### src/rtl/hilo_muldiv.sv
// hilo_muldiv: iterative unsigned multiply/divide unit with HI/LO result registers.
// A MUL or DIV request runs for n cycles, then a one-cycle DONE. After that, HI and LO
// hold the product (HI:LO) or the remainder (HI) and quotient (LO).
// Ports:
//   clk, reset     - clock; asynchronous active-high reset
//   start          - request strobe, accepted only in IDLE with a valid alu_decode
//   alu_decode     - 4'b0101 unsigned MUL, 4'b0110 unsigned DIV; other codes are ignored
//   rda, rdx       - operand A (multiplicand/dividend), operand B (multiplier/divisor)
//   busy, done     - operation in progress; one-cycle completion pulse
//   rd_sel         - read select (0: LO, 1: HI)
//   rd_data        - combinational read of the selected result register
//   Hi, Lo         - current result registers
module hilo_muldiv #(
  parameter int unsigned n = 32,
  parameter int unsigned m = 4
) (
  input  logic         clk,
  input  logic         reset,
  input  logic         start,
  input  logic [m-1:0] alu_decode,
  input  logic [n-1:0] rda,
  input  logic [n-1:0] rdx,
  output logic         busy,
  output logic         done,
  input  logic         rd_sel,
  output logic [n-1:0] rd_data,
  output logic [n-1:0] Hi,
  output logic [n-1:0] Lo
);

  localparam int unsigned CW = (n > 1) ? $clog2(n) : 1;
  localparam logic [CW-1:0] LAST_ITER = CW'(n - 1);
  localparam logic [m-1:0] OP_MUL = m'(5);
  localparam logic [m-1:0] OP_DIV = m'(6);

  typedef enum logic [1:0] {IDLE, MUL, DIV, DONE} state_t;

  state_t          state;
  logic [n-1:0]    op_a;
  logic [n-1:0]    op_b;
  logic [2*n-1:0]  acc;
  logic [CW-1:0]   cnt;

  logic [n:0]      mul_sum;
  logic [2*n-1:0]  mul_next;
  logic [n:0]      div_part;
  logic            div_ge;
  logic [n-1:0]    div_rem;
  logic [2*n-1:0]  div_next;

  // One shift-add step: upper half accumulates the multiplicand when the current
  // multiplier bit (acc[0]) is set, then the whole accumulator shifts right.
  always_comb begin
    mul_sum  = {1'b0, acc[2*n-1:n]} + (acc[0] ? {1'b0, op_a} : '0);
    mul_next = {mul_sum, acc[n-1:1]};
  end

  // One restoring-divide step: upper half is the partial remainder, lower half
  // shifts dividend bits out at the top and quotient bits in at the bottom.
  // A zero divisor always subtracts nothing, giving an all-ones quotient and the dividend as remainder.
  always_comb begin
    div_part = {acc[2*n-1:n], acc[n-1]};
    div_ge   = (div_part >= {1'b0, op_b});
    div_rem  = div_ge ? n'(div_part - {1'b0, op_b}) : div_part[n-1:0];
    div_next = {div_rem, acc[n-2:0], div_ge};
  end

  assign rd_data = rd_sel ? Hi : Lo;

  // Control FSM and datapath registers
  always_ff @(posedge clk or posedge reset) begin
    if (reset) begin
      state <= IDLE;
      busy  <= 1'b0;
      done  <= 1'b0;
      Hi    <= '0;
      Lo    <= '0;
      op_a  <= '0;
      op_b  <= '0;
      acc   <= '0;
      cnt   <= '0;
    end else begin
      case (state)
        IDLE: begin
          if (start && (alu_decode == OP_MUL)) begin
            op_a  <= rda;
            op_b  <= rdx;
            acc   <= {{n{1'b0}}, rdx};
            cnt   <= '0;
            busy  <= 1'b1;
            state <= MUL;
          end else if (start && (alu_decode == OP_DIV)) begin
            op_a  <= rda;
            op_b  <= rdx;
            acc   <= {{n{1'b0}}, rda};
            cnt   <= '0;
            busy  <= 1'b1;
            state <= DIV;
          end
        end
        MUL: begin
          acc <= mul_next;
          cnt <= cnt + CW'(1);
          if (cnt == LAST_ITER) begin
            Hi    <= mul_next[2*n-1:n];
            Lo    <= mul_next[n-1:0];
            busy  <= 1'b0;
            done  <= 1'b1;
            state <= DONE;
          end
        end
        DIV: begin
          acc <= div_next;
          cnt <= cnt + CW'(1);
          if (cnt == LAST_ITER) begin
            Hi    <= div_next[2*n-1:n];
            Lo    <= div_next[n-1:0];
            busy  <= 1'b0;
            done  <= 1'b1;
            state <= DONE;
          end
        end
        DONE: begin
          done  <= 1'b0;
          state <= IDLE;
        end
        default: begin
          busy  <= 1'b0;
          done  <= 1'b0;
          state <= IDLE;
        end
      endcase
    end
  end

endmodule

### config.mk
export PLATFORM = ihp-sg13g2
export DESIGN_NAME = hilo_muldiv
export DESIGN_NICKNAME = d
export VERILOG_FILES = /design/src/rtl/hilo_muldiv.sv
export SDC_FILE = /design/constraint.sdc
export NUM_CORES = 1
export LEC_CHECK = 0
export BUFFER_PORTS_ARGS = -buffer_cell sg13g2_buf_2
export CAP_MARGIN = 20
export CORE_MARGIN = 22
export CORE_UTILIZATION = 48
export DETAILED_ROUTE_END_ITERATION = 10
export HOLD_SLACK_MARGIN = 0.05
export PLACE_DENSITY = 0.79
export SETUP_SLACK_MARGIN = 0.3
export SLEW_MARGIN = 5
export SYNTH_ARGS = -nofsm -noshare
export SYNTH_HDL_FRONTEND = slang
export SYNTH_SLANG_ARGS = --single-unit
### constraint.sdc
create_clock -name clk -period 11.55 [get_ports clk]
set_input_delay 2.31 -clock clk [delete_from_list [all_inputs] [get_ports clk]]
set_output_delay 2.31 -clock clk [all_outputs]
set_load 0.05 [all_outputs]
### ihp-sg13g2_excerpts/config.mk
# Some lines of ihp-sg13g2/config.mk
# A value set with ?= is a default, which the design's own settings replace.
export DONT_USE_CELLS += \
sg13g2_lgcp_1 \
sg13g2_sighold \
sg13g2_slgcp_1 \
sg13g2_dfrbp_2
export IO_PLACER_V ?= Metal2
export IO_PLACER_H ?= Metal3
export MIN_ROUTING_LAYER    ?= Metal2
export MAX_ROUTING_LAYER    ?= Metal5
### ihp-sg13g2_excerpts/tech.lef
# Some lines of ihp-sg13g2/lef/sg13g2_tech.lef
LAYER Metal1
  TYPE ROUTING ;
  DIRECTION HORIZONTAL ;
  PITCH 0.42 ;
  WIDTH 0.16 ;
END Metal1
LAYER Metal2
  TYPE ROUTING ;
  DIRECTION VERTICAL ;
  PITCH 0.48 ;
  WIDTH 0.20 ;
END Metal2
LAYER Metal3
  TYPE ROUTING ;
  DIRECTION HORIZONTAL ;
  PITCH 0.42 ;
  WIDTH 0.20 ;
END Metal3
LAYER Metal4
  TYPE ROUTING ;
  DIRECTION VERTICAL ;
  PITCH 0.48 ;
  WIDTH 0.20 ;
END Metal4
LAYER Metal5
  TYPE ROUTING ;
  DIRECTION HORIZONTAL ;
  PITCH 0.42 ;
  WIDTH 0.20 ;
END Metal5
# Some lines of ihp-sg13g2/lef/sg13g2_stdcell.lef
SITE CoreSite
  CLASS CORE ;
  SIZE 0.48 BY 3.78 ;
END CoreSite
### ihp-sg13g2_excerpts/setRC.tcl
# Some lines of ihp-sg13g2/setRC.tcl
# Resistance in kohm and capacitance in pF, per um of wire. Final timing uses extracted values instead.
set_layer_rc -layer Metal2 -resistance 2.53519E-03 -capacitance 1.69121E-04
set_layer_rc -layer Metal3 -resistance 1.54329E-03 -capacitance 1.82832E-04
set_layer_rc -layer Metal4 -resistance 6.31424E-04 -capacitance 1.66454E-04
set_layer_rc -layer Metal5 -resistance 6.84051E-04 -capacitance 8.57431E-05
set_wire_rc -signal -resistance 2.07259E-03 -capacitance 1.73072E-04
set_wire_rc -clock -resistance 2.48603E-03 -capacitance 1.44812E-04
### ihp-sg13g2_excerpts/cells.lib
/* Excerpt of the cell library that the flow read, with its values unchanged. It holds, for a
   selection of cell families, the type with the most instances after synthesis of the first run.
   Some cells of the worst setup path after layout of the first run are included. Some of that
   path's arcs have their delay table, in full. Where several tables fit an arc's edges, the slowest
   sets its delay; tables that set no delay on this path are left out. Everything else is left out.
   */
/* ihp-sg13g2/lib/sg13g2_stdcell_typ_1p20V_25C.lib */
library (sg13g2_stdcell_typ_1p20V_25C) {
  delay_model : table_lookup;
  capacitive_load_unit (1,pf);
  leakage_power_unit : "1pW";
  time_unit : "1ns";
  voltage_unit : "1V";
  nom_temperature : 25;
  nom_voltage : 1.2;
  operating_conditions (sg13g2_stdcell_typ_1p20V_25C) {
    process : 1;
    temperature : 25;
    voltage : 1.2;
  }
  lu_table_template (TIMING_DELAY_7x7ds1) {
    variable_1 : input_net_transition;
    variable_2 : total_output_net_capacitance;
  }
  cell (sg13g2_buf_1) {
    area : 7.2576;
    cell_leakage_power : 110.317;
    pin (X) {
      direction : "output";
      function : "A";
      max_capacitance : 0.3;
    }
    pin (A) {
      direction : "input";
      capacitance : 0.00226339;
      rise_capacitance : 0.00229273;
      fall_capacitance : 0.00223405;
    }
  }
  cell (sg13g2_buf_2) {
    area : 9.072;
    pin (X) {
      direction : "output";
      function : "A";
      max_capacitance : 0.6;
      timing () {
        related_pin : "A";
        timing_sense : positive_unate;
        timing_type : combinational;
        cell_rise (TIMING_DELAY_7x7ds1) {
          index_1 ("0.0186, 0.0966, 0.174, 0.3294, 0.6408, 1.263, 2.5074");
          index_2 ("0.001, 0.0468, 0.078, 0.1296, 0.216, 0.36, 0.6");
          values ( \
            "0.0560683, 0.126202, 0.169967, 0.241918, 0.362315, 0.562233, 0.895548", \
            "0.0935084, 0.164723, 0.20844, 0.280341, 0.400506, 0.601202, 0.934418", \
            "0.117733, 0.190429, 0.234213, 0.306203, 0.42641, 0.626761, 0.960431", \
            "0.152792, 0.229717, 0.272788, 0.344359, 0.46425, 0.664215, 0.997503", \
            "0.200937, 0.287749, 0.330368, 0.401223, 0.520785, 0.719891, 1.05289", \
            "0.26609, 0.368462, 0.411913, 0.48229, 0.601108, 0.800279, 1.13212", \
            "0.354724, 0.48041, 0.528316, 0.600564, 0.719995, 0.917843, 1.24889" \
          );
        }
      }
    }
    pin (A) {
      direction : "input";
      capacitance : 0.00261926;
      rise_capacitance : 0.002663;
      fall_capacitance : 0.00257552;
    }
  }
  cell (sg13g2_dfrbpq_1) {
    area : 48.9888;
    cell_leakage_power : 510.516;
    pin (Q) {
      direction : "output";
      function : "IQ";
      max_capacitance : 0.3;
    }
    pin (CLK) {
      direction : "input";
      capacitance : 0.00276968;
      rise_capacitance : 0.00296935;
      fall_capacitance : 0.00253673;
    }
    pin (D) {
      direction : "input";
      capacitance : 0.00141962;
      rise_capacitance : 0.00140953;
      fall_capacitance : 0.00142972;
    }
    pin (RESET_B) {
      direction : "input";
      capacitance : 0.00508666;
      rise_capacitance : 0.00509659;
      fall_capacitance : 0.00507838;
    }
    ff (IQ,IQN) {
      clear : "RESET_B'";
      clocked_on : "CLK";
      next_state : "D";
    }
  }
  cell (sg13g2_mux2_1) {
    area : 18.144;
    pin (X) {
      direction : "output";
      function : "(!S*A0)+(S*A1)";
      max_capacitance : 0.3;
      timing () {
        related_pin : "S";
        timing_sense : negative_unate;
        timing_type : combinational;
        when : "(A0 * !A1)";
        cell_fall (TIMING_DELAY_7x7ds1) {
          index_1 ("0.0186, 0.0966, 0.174, 0.3294, 0.6408, 1.263, 2.5074");
          index_2 ("0.001, 0.0234, 0.039, 0.0648, 0.108, 0.18, 0.3");
          values ( \
            "0.138607, 0.204684, 0.240811, 0.299048, 0.395457, 0.555442, 0.821987", \
            "0.171992, 0.237997, 0.274246, 0.332492, 0.428918, 0.58914, 0.855724", \
            "0.193266, 0.259153, 0.295551, 0.353757, 0.450214, 0.610351, 0.876965", \
            "0.223782, 0.289763, 0.326061, 0.384371, 0.480781, 0.640974, 0.90745", \
            "0.268417, 0.334422, 0.370815, 0.429111, 0.525507, 0.685743, 0.952196", \
            "0.330238, 0.396961, 0.433315, 0.491585, 0.588106, 0.748273, 1.01484", \
            "0.412935, 0.481315, 0.517845, 0.576458, 0.672935, 0.833431, 1.0999" \
          );
        }
      }
    }
    pin (A0) {
      direction : "input";
      capacitance : 0.00278055;
      rise_capacitance : 0.00282301;
      fall_capacitance : 0.00273808;
    }
    pin (A1) {
      direction : "input";
      capacitance : 0.00288461;
      rise_capacitance : 0.0029269;
      fall_capacitance : 0.00284232;
    }
    pin (S) {
      direction : "input";
      capacitance : 0.00505031;
      rise_capacitance : 0.00509659;
      fall_capacitance : 0.00500403;
    }
  }
  cell (sg13g2_nand2_1) {
    area : 7.2576;
    cell_leakage_power : 81.2456;
    pin (Y) {
      direction : "output";
      function : "!(A*B)";
      max_capacitance : 0.3;
    }
    pin (A) {
      direction : "input";
      capacitance : 0.00288593;
      rise_capacitance : 0.00292764;
      fall_capacitance : 0.00284422;
    }
    pin (B) {
      direction : "input";
      capacitance : 0.00297812;
      rise_capacitance : 0.00309603;
      fall_capacitance : 0.0028602;
    }
  }
  cell (sg13g2_nor2_1) {
    area : 7.2576;
    cell_leakage_power : 82.9235;
    pin (Y) {
      direction : "output";
      function : "!(A+B)";
      max_capacitance : 0.3;
    }
    pin (A) {
      direction : "input";
      capacitance : 0.00304068;
      rise_capacitance : 0.00301218;
      fall_capacitance : 0.00306918;
    }
    pin (B) {
      direction : "input";
      capacitance : 0.00291906;
      rise_capacitance : 0.00299277;
      fall_capacitance : 0.00284534;
    }
  }
  cell (sg13g2_o21ai_1) {
    area : 9.072;
    cell_leakage_power : 126.64;
    pin (Y) {
      direction : "output";
      function : "!((A1+A2)*B1)";
      max_capacitance : 0.3;
    }
    pin (A1) {
      direction : "input";
      capacitance : 0.00337155;
      rise_capacitance : 0.00346418;
      fall_capacitance : 0.00327892;
    }
    pin (A2) {
      direction : "input";
      capacitance : 0.0033406;
      rise_capacitance : 0.00352754;
      fall_capacitance : 0.00315366;
    }
    pin (B1) {
      direction : "input";
      capacitance : 0.00320963;
      rise_capacitance : 0.00329962;
      fall_capacitance : 0.00311964;
    }
  }
}
-- Word-level counts from Yosys, hierarchy flattened
Cells that the tools add are included.
- flip-flop bits (word level): 201
- latch bits: 0
- memory bits (writable): 0
- ROM bits: 0
- bits of input ports: 72
- output and inout port bits: 98
- word-level logic and storage cells: 68
- memories: 0
- $add $sub $neg: 3
- multipliers: 0
- divide/modulo/power cells: 0
- $lt $le $gt $ge: 1
- equality and inequality tests: 10
- shift-type cells: 0
- multiplexer cells: 29
- bitwise logic cells: 0
- reductions and logical operators: 16
- operator list (kind ; count):
    32-bit two-way mux ; 11
    64-bit case mux with 3 select lines ; 1
    64-bit two-way mux ; 2
    32-bit case mux with 2 select lines ; 2
    32-bit by 32-bit adder with 33-bit output ; 1
    33-bit by 32-bit greater-or-equal comparator with 1-bit output ; 1
    32-bit subtractor ; 1
    5-bit two-way mux ; 2
    5-bit case mux with 2 select lines ; 1
    2-bit AND reduction ; 5
    4-bit by 3-bit equality test with 1-bit output, second input constant ; 2
    2-bit nonzero test ; 4
    2-bit two-way mux ; 3
    2-bit case mux with 3 select lines ; 1
    3-bit AND reduction ; 2
    5-bit by 1-bit adder with 5-bit output, second input constant ; 1
    5-bit equality test, second input constant ; 1
    2-bit equality test, second input constant ; 2
    1-bit two-way mux ; 4
    2-bit != test, second input constant ; 2
    1-bit case mux with 2 select lines ; 2
    3-bit != test, second input constant ; 1
    3-bit nonzero test ; 1
    2-bit by 1-bit equality test with 1-bit output, second input constant ; 1
    4 further kinds ; 5

-- Depth between registers and ports, before layout
Gate-level depths: netlist of the first run.
- depth in word-level cells: 5
- gate-level depth with buffers: 18
- gate-level depth less buffers: 13

-- Least setup slack after synthesis of the first run
Ideal clock, no wire load.
- path type: input port to output port
- start: input rd_sel
- end: output rd_data[10]
- arrival time: 2.945 ns
- path slack: 6.295 ns
- stages on the path: 3
- path through: buf_1 > buf_1 > mux2_1
- word-level cells in the longest chain between the ends: 1
- ends and longest elaborated chain (element ; RTL line ; RTL):
    start, declared ; 25 ; input logic rd_sel,
    32-bit two-way mux ; 68 ; assign rd_data = rd_sel ? Hi : Lo;
    end, declared ; 26 ; output logic [n-1:0] rd_data,
No other way between the ends.

-- Final worst setup path of the first run
- start: input rd_sel
- end: output rd_data[17]
The elaborated chain is that of the path after synthesis.

-- The excerpt's cells in the synthesized netlist of the first run
- instances and area (cell ; count ; area (um^2)):
    o21ai_1 ; 209 ; 1896.0
    dfrbpq_1 ; 201 ; 9846.7
    nor2_1 ; 178 ; 1291.9
    buf_1 ; 164 ; 1190.2
    nand2_1 ; 160 ; 1161.2
    mux2_1 ; 84 ; 1524.1
    buf_2 ; 29 ; 263.1
    other types (30) ; 879 ; 9409.7
    total ; 1904 ; 26583.0

-- Slew, load and delay along the final worst setup path of the first run
With extracted wires. A load is pins plus wire; the timer also models wire resistance, so a delay can differ from the table's value at that load.
- path type: input port to output port
- arrival at the input port: 2.3100 ns
- arcs (cell ; timing arc ; edge in and out ; wire delay to the input (ns) ; input slew (ns) ; load (pF) ; arc delay (ns)):
    buf_2 ; A -> X ; rise -> rise ; 0.0000 ; 0.0001 ; 0.0511 ; 0.1222
    buf_1 ; A -> X ; rise -> rise ; 0.0002 ; 0.1103 ; 0.0645 ; 0.2665
    buf_1 ; A -> X ; rise -> rise ; 0.0006 ; 0.2666 ; 0.0618 ; 0.2949
    mux2_1 ; S -> X ; rise -> fall ; 0.0029 ; 0.2563 ; 0.0066 ; 0.2260
    buf_2 ; A -> X ; fall -> fall ; 0.0001 ; 0.0449 ; 0.0547 ; 0.1435
- arrival time: 3.3679 ns
- data required time: 9.2400 ns
- path slack: 5.8721 ns

==> results of run 1 <==
## logic make-up (layout without fill, tap and decap cells)
kind of cell,after synthesis,after routing,share of synthesized area
compound gates,537,537,0.208
xor+xnor,120,120,0.0655
buf+inv,321,502,0.0939
flops,201,201,0.370
mux,84,84,0.0573
simple gates,641,641,0.204
## worst max-delay path, delay by kind of cell
| kind | cells | cell delay [ns] |
|---|---|---|
| buffers and inverters | 4 | 0.82 |
| multiplexers | 1 | 0.23 |
## cell type report
class / instances / area [µm²] / share of cell area
clock buffers: 34 / 1430 / 0.0493
flip-flops and latches: 201 / 9850 / 0.339
clock inverters: 1 / 5.44 / 0.000187
inverters: 98 / 535 / 0.0184
repair buffers: 369 / 2980 / 0.103
multi-input cells: 1382 / 14200 / 0.490
## per-layer routing
metal   global-route usage  vias up
Metal1                   -     7039
Metal4             0.00335       16
Metal2               0.258     6766
Metal3               0.161      656
Metal5                   0        -
## worst paths after layout
kind                            cells after the start           to  slack [ns]   start
worst max-delay path                                5  rd_data[17]        5.87  rd_sel
worst min-delay path                                2         done        0.29    done
worst max register to register                     16      acc[59]        8.54  acc[0]
worst min register to register                      2         done        0.29    done
max in group asynchronous                           8      acc[42]        7.92   reset
min in group asynchronous                           3     op_a[31]        2.44   reset
## state kept, by name, indices dropped and copies added (netlist names)
register / cells
op_b: 32
cnt: 5
op_a: 32
state: 2
done: 1
busy: 1
Lo: 32
acc: 64
Hi: 32
## power breakdown
part	internal (µW)	switching [µW]
Clock	394	211
Sequential	1350	208
Combinational	696	1190
Total	2440	1610
## per-stage QoR
step / utilization / instance area, µm²
floorplan: - / 26600
global placement: 0.501 / 27600
detailed placement: 0.501 / 27600
CTS: 0.527 / 29000
global route: 0.527 / 29000
finish: 0.527 / 29000
## cells in the final DEF, fill, tap and decap left out, types with 8 or more instances in the layout
master | synthesis | final
nor2b_1 | 37 | 37
a21o_1 | 36 | 36
nand4_1 | 20 | 20
o21ai_1 | 209 | 209
nor3_1 | 36 | 36
nand2_1 | 160 | 160
a21oi_1 | 132 | 132
xor2_1 | 27 | 27
and3_1 | 11 | 11
inv_1 | 97 | 98
and2_1 | 29 | 29
buf_16 | 0 | 29
buf_1 | 164 | 200
mux2_1 | 84 | 84
or2_1 | 21 | 21
nor2_1 | 178 | 178
dfrbpq_1 | 201 | 201
buf_2 | 29 | 169
a221oi_1 | 67 | 67
nand3b_1 | 8 | 8
nand3_1 | 32 | 32
xnor2_1 | 93 | 93
a22oi_1 | 91 | 91
nor4_1 | 14 | 14
nand2b_1 | 75 | 75
==> metrics, run 1 <==
DP HPWL between 50,000 and 60,000 µm; Clock transition at path regs around 0.03 ns; worst ir drop on vdd 3.16 mV; CP startpoint kind input pin; share of the synthesized area in the top cell type 0.370; setup violators final 0; Avg Inst Size Synth about 14 µm²; CP Cell Sequence buf_2 > buf_1 > buf_1 > mux2_1 > buf_2; routed wire length approximately 63,000 µm; core footprint ~55,000 µm²; Leakage around 1.8 µW; Vias/cell 6.94; global route total overflow 0; Max clock buf depth 3; Well Taps 0; CP max FO 8; setup ws final between 5 and 6 ns; number of synthesized register bits 201; Post-CTS Resized 0; CP required ~9.2 ns; CTS tree built; WHS 0.293 ns; Setup Buffers After CTS 0; I/O Buffers about 170; Die W 279 µm; initial antenna violation count 0; Root Buffer buf_8; clk_skew around 0.015 ns; fin cells 2,085; largest stage delay on the critical path 0.29 ns; area leader, netlist dfrbpq_1; iteration-0 DRC count of the detailed router between 1,000 and 1,500; Diodes inserted 0; status finished clean; Final GP Congestion 0.543; Die Y 279 µm; setup TNS 0 ns; synth top area cells dfrbpq_1, o21ai_1, mux2_1; Synth Flop Type dfrbpq_1; commonest cells in the netlist o21ai_1, dfrbpq_1, nor2_1; top-count cell post-synth o21ai_1; Seq/Total Area, Yosys 0.370; wire length on Metal4 roughly 3700 µm; Final Critical Period about 5.7 ns; vias in the first global route ~14,000; Final Max Slew Viols 0; number of clock sinks about 200; Warnings, synthesis 1; FMAX around 180 MHz; Worst-Skew Late Latency between 0.3 and 0.4 ns; critical path endpoint category output pin; Syn Std Cell Area between 20,000 and 30,000 µm²; Synth-to-Final Area Change 9.26%; Netlist cell types 37; Relative slew margins 0.649; pre-CTS setup slack ~5.8 ns; WS Path Type in -> out; hold crit path type reg -> reg; placed insts 2,050; period utilization 0.492; slowest cell on the critical path buf_1; first drt pass iteration count 5; WL/cell approximately 30 µm; IO Count 170; Pwr Total between 4000 and 5000 µW; std cell rows 62; max cap viols 0; Starting Density 0.482; CTS buffer count 31; CP arrival 3.37 ns; PwrDens roughly 140 nW/µm²; quantity of hold-fixing buffers added after cts 0; Final Hold Vio Count 0; cell count after synthesis approximately 1,900; antenna-violating nets left 0; nets roughly 2,200; via count between 10,000 and 15,000; Slew @ Worst Pin between 0.8 and 0.9 ns; DRC violations left 0; wl on Metal2 about 32,000 µm; H-tree levels 2; Metal3 WL 27,700 µm; total track usage 0.103; share of cells above drive strength 1 0.101; Top Metal Used Metal5; max-fanout violation count 0; largest net degree at the start of global routing 9; full die area between 70,000 and 80,000 µm²; RSZ-0062 raised after global routing false; first-pass GRT wire length approximately 96,000 µm; Post-Synthesis Net Count a little under 2,000; fillers 3,158
No activity file was read; power rests on OpenSTA's default activity.
==> run 2, diff against run 1 <==
--- a/config.mk
+++ b/config.mk
@@ -11,7 +11,7 @@
 export CORE_UTILIZATION = 48
 export DETAILED_ROUTE_END_ITERATION = 10
 export HOLD_SLACK_MARGIN = 0.05
-export PLACE_DENSITY = 0.79
+export PLACE_DENSITY = 0.82
 export SETUP_SLACK_MARGIN = 0.3
 export SLEW_MARGIN = 5
 export SYNTH_ARGS = -nofsm -noshare
==> constraint.sdc (replaced) <==
create_clock -name clk -period 5.1 [get_ports clk]
set_input_delay 1.02 -clock clk [delete_from_list [all_inputs] [get_ports clk]]
set_output_delay 1.02 -clock clk [all_outputs]
set_load 0.05 [all_outputs]
==> run 2 against run 1 <==
Net effect:
- sequential power up 130%
- worst hold slack improved by 0.0042 ns
- non-clock buffer count shrank 1
- register-to-register slack lost 6.5 ns
- die area unchanged
- via count is essentially flat
- clock skew down 0.0014 ns
- sequential share of layout area is essentially flat
- routed wire length grew 1.1%
- final cell count barely moved
- worst setup slack lost 3.9 ns
- flip-flop and latch count stayed put
- largest cell class unchanged
==> metrics, run 2 (synthesis results as in run 1) <==
wire length on Metal4 4640 µm (was 3720 µm); Metal3 WL 27,400 µm (was 27,700 µm); Setup Buffers After CTS 0 (unchanged); CP arrival 2.08 ns (was 3.37 ns); Max clock buf depth 3 (unchanged); setup ws final 2.00 ns (was 5.87 ns); Post-CTS Resized 0 (unchanged); Reg-to-Reg Start acc[0] (unchanged); DP HPWL 51,300 µm (was 50,600 µm); critical path's top delay family buffers and inverters (unchanged); setup TNS 0 ns (unchanged); Final Critical Period around 3.1 ns; clk_skew 0.0135 ns (was 0.0148 ns); CTS tree built (unchanged); Clock transition at path regs 0.03 ns (about the same); Root Buffer buf_8 (unchanged); Vias/cell 6.95 (was 6.94); global route total overflow 0 (unchanged); Buf/Inv on CP 4 (unchanged); max reg flops 64 (unchanged); RSZ-0062 raised after global routing false (unchanged); iteration-0 DRC count of the detailed router 1,101 (was 1,104); reg-to-reg slack, setup 2.07 ns (was 8.54 ns); Diodes inserted 0 (unchanged); number of clock sinks 201 (unchanged); Die Y 279 µm (unchanged); Synth-to-Final Area Change 9.23% (was 9.26%); core footprint 55,100 µm² (unchanged); Leakage 1.80 µW (was 1.79 µW); hold crit path type reg -> reg (unchanged); quantity of hold-fixing buffers added after cts 0 (unchanged); DRC violations left 0 (unchanged); worst ir drop on vdd 5.02 mV (was 3.16 mV); IO Count 170 (unchanged); most frequent cells in the layout o21ai_1, dfrbpq_1, buf_1 (unchanged); Clock power frac 0.150 (about the same); Crit Reg-Reg Endpoint Hi[27] (was acc[59]); WL/cell 30.6 µm (was 30.3 µm); worst hold path startpoint Lo[29] (was done); max cap viols 0 (unchanged); Register-to-Register Path Depth 18 (was 16); max-fanout violation count 0 (unchanged); setup violators final 0 (unchanged); share of cells above drive strength 1 0.101 (about the same); Final Hold Vio Count 0 (unchanged); via count 14,488 (was 14,477); status finished clean (unchanged); I/O Buffers 169 (unchanged); CTS buffer count 31 (unchanged); switch share 0.398 (was 0.397); hold endpoint Lo[29] (was done); first drt pass iteration count 5 (unchanged); wl on Metal2 31,700 µm (about the same); Internal 5520 µW (was 2440 µW); P_sw 3650 µW (was 1610 µW); Worst-Skew Late Latency 0.31 ns (about the same); H-tree levels 2 (unchanged); Slew @ Worst Pin 0.733 ns (was 0.880 ns); slowest cell on the critical path buf_1 (unchanged); Relative slew margins 0.708 (was 0.649); first-pass GRT wire length 97,700 µm (was 95,800 µm); Hold Path Depth 2 (unchanged); CP Cell Sequence buf_2 > buf_1 > buf_1 > mux2_1 > buf_2 (unchanged); nets 2,154 (was 2,155); Comb power frac 0.464 (was 0.466); WS Path Type in -> out (unchanged); initial antenna violation count 0 (unchanged); power share of the sequential group 0.386 (was 0.384); pre-CTS setup slack 1.95 ns (was 5.83 ns); CP max FO 8 (unchanged); routed wire length 63,800 µm (was 63,200 µm); antenna-violating nets left 0 (unchanged); Final Max Slew Viols 0 (unchanged); PwrDens 316 nW/µm² (was 139 nW/µm²); Well Taps 0 (unchanged); Die W 279 µm (unchanged); CP required 4.08 ns (was 9.24 ns); vias in the first global route 13,873 (was 13,842); period utilization 0.609; Final GP Congestion 0.559 (was 0.543); CP startpoint kind input pin (unchanged); largest net degree at the start of global routing 9 (unchanged); std cell rows 62 (unchanged); total track usage 0.105 (was 0.103); critical path endpoint category output pin (unchanged); Largest Register acc (unchanged); commonest non-fill, non-tap cell in the layout o21ai_1 (unchanged); Starting Density 0.482 (unchanged); largest stage delay on the critical path 0.31 ns (was 0.29 ns); FMAX 322 MHz; Post-Route Utilization 0.527 (about the same); full die area 78,000 µm² (unchanged)
run 2: cell types whose count changed in the layout (fill, tap and decap cells not counted), sizes merged:
cell  before  now
buf      403  402
run 2: worst min-delay path: cells and delay by family (launching register included):
family,cells,cell delay [ns]
flops,1,0.18
compound gates,1,0.04
simple gates,1,0.04
run 2: worst max path at each step:
stage            from     endpoint  depth (start not counted)
2_1_floorplan   reset        Hi[0]                          1
3_3_place_gp   rd_sel  rd_data[17]                          5
3_5_place_dp   rd_sel  rd_data[17]                          5
4_1_cts        rd_sel  rd_data[17]                          5
5_1_grt        acc[0]       Hi[30]                         18
6_report       rd_sel  rd_data[22]                          5
run 2: power groups by stage:
stage	clock [µW]	combinational, µW	sequential [µW]
floorplan	0	3220	3570
global placement	0	4030	3520
detailed placement	0	4160	3540
CTS	1380	4190	3530
global route	1430	4620	3600
finish	1380	4260	3540
run 2: through the flow:
stage / instance area, µm² / hold WS, ns / total power, µW / instances
global route: 29000 / 0.313 / 9660 / 2084
CTS: 29000 / 0.299 / 9100 / 2084
detailed placement: 27600 / 0.292 / 7700 / 2049
global placement: 27600 / 0.283 / 7540 / 2049
finish: 29000 / 0.297 / 9170 / 2084
floorplan: 26600 / 0.289 / 6790 / 1904
run 2: routing by layer:
metal,part of all wire,GRT usage,vias up
Metal1,-,-,7043
Metal5,0.00077,0,-
Metal4,0.073,0.00575,13
Metal2,0.50,0.267,6715
Metal3,0.43,0.159,717
run 2: final cells by class:
type                    instances  area [µm²]
clock buffers                  34        1430
clock inverters                 1        5.44
fillers                      3100       26100
inverters                      98         535
multi-input cells            1382       14200
flip-flops and latches        201        9850
repair buffers                368        2980
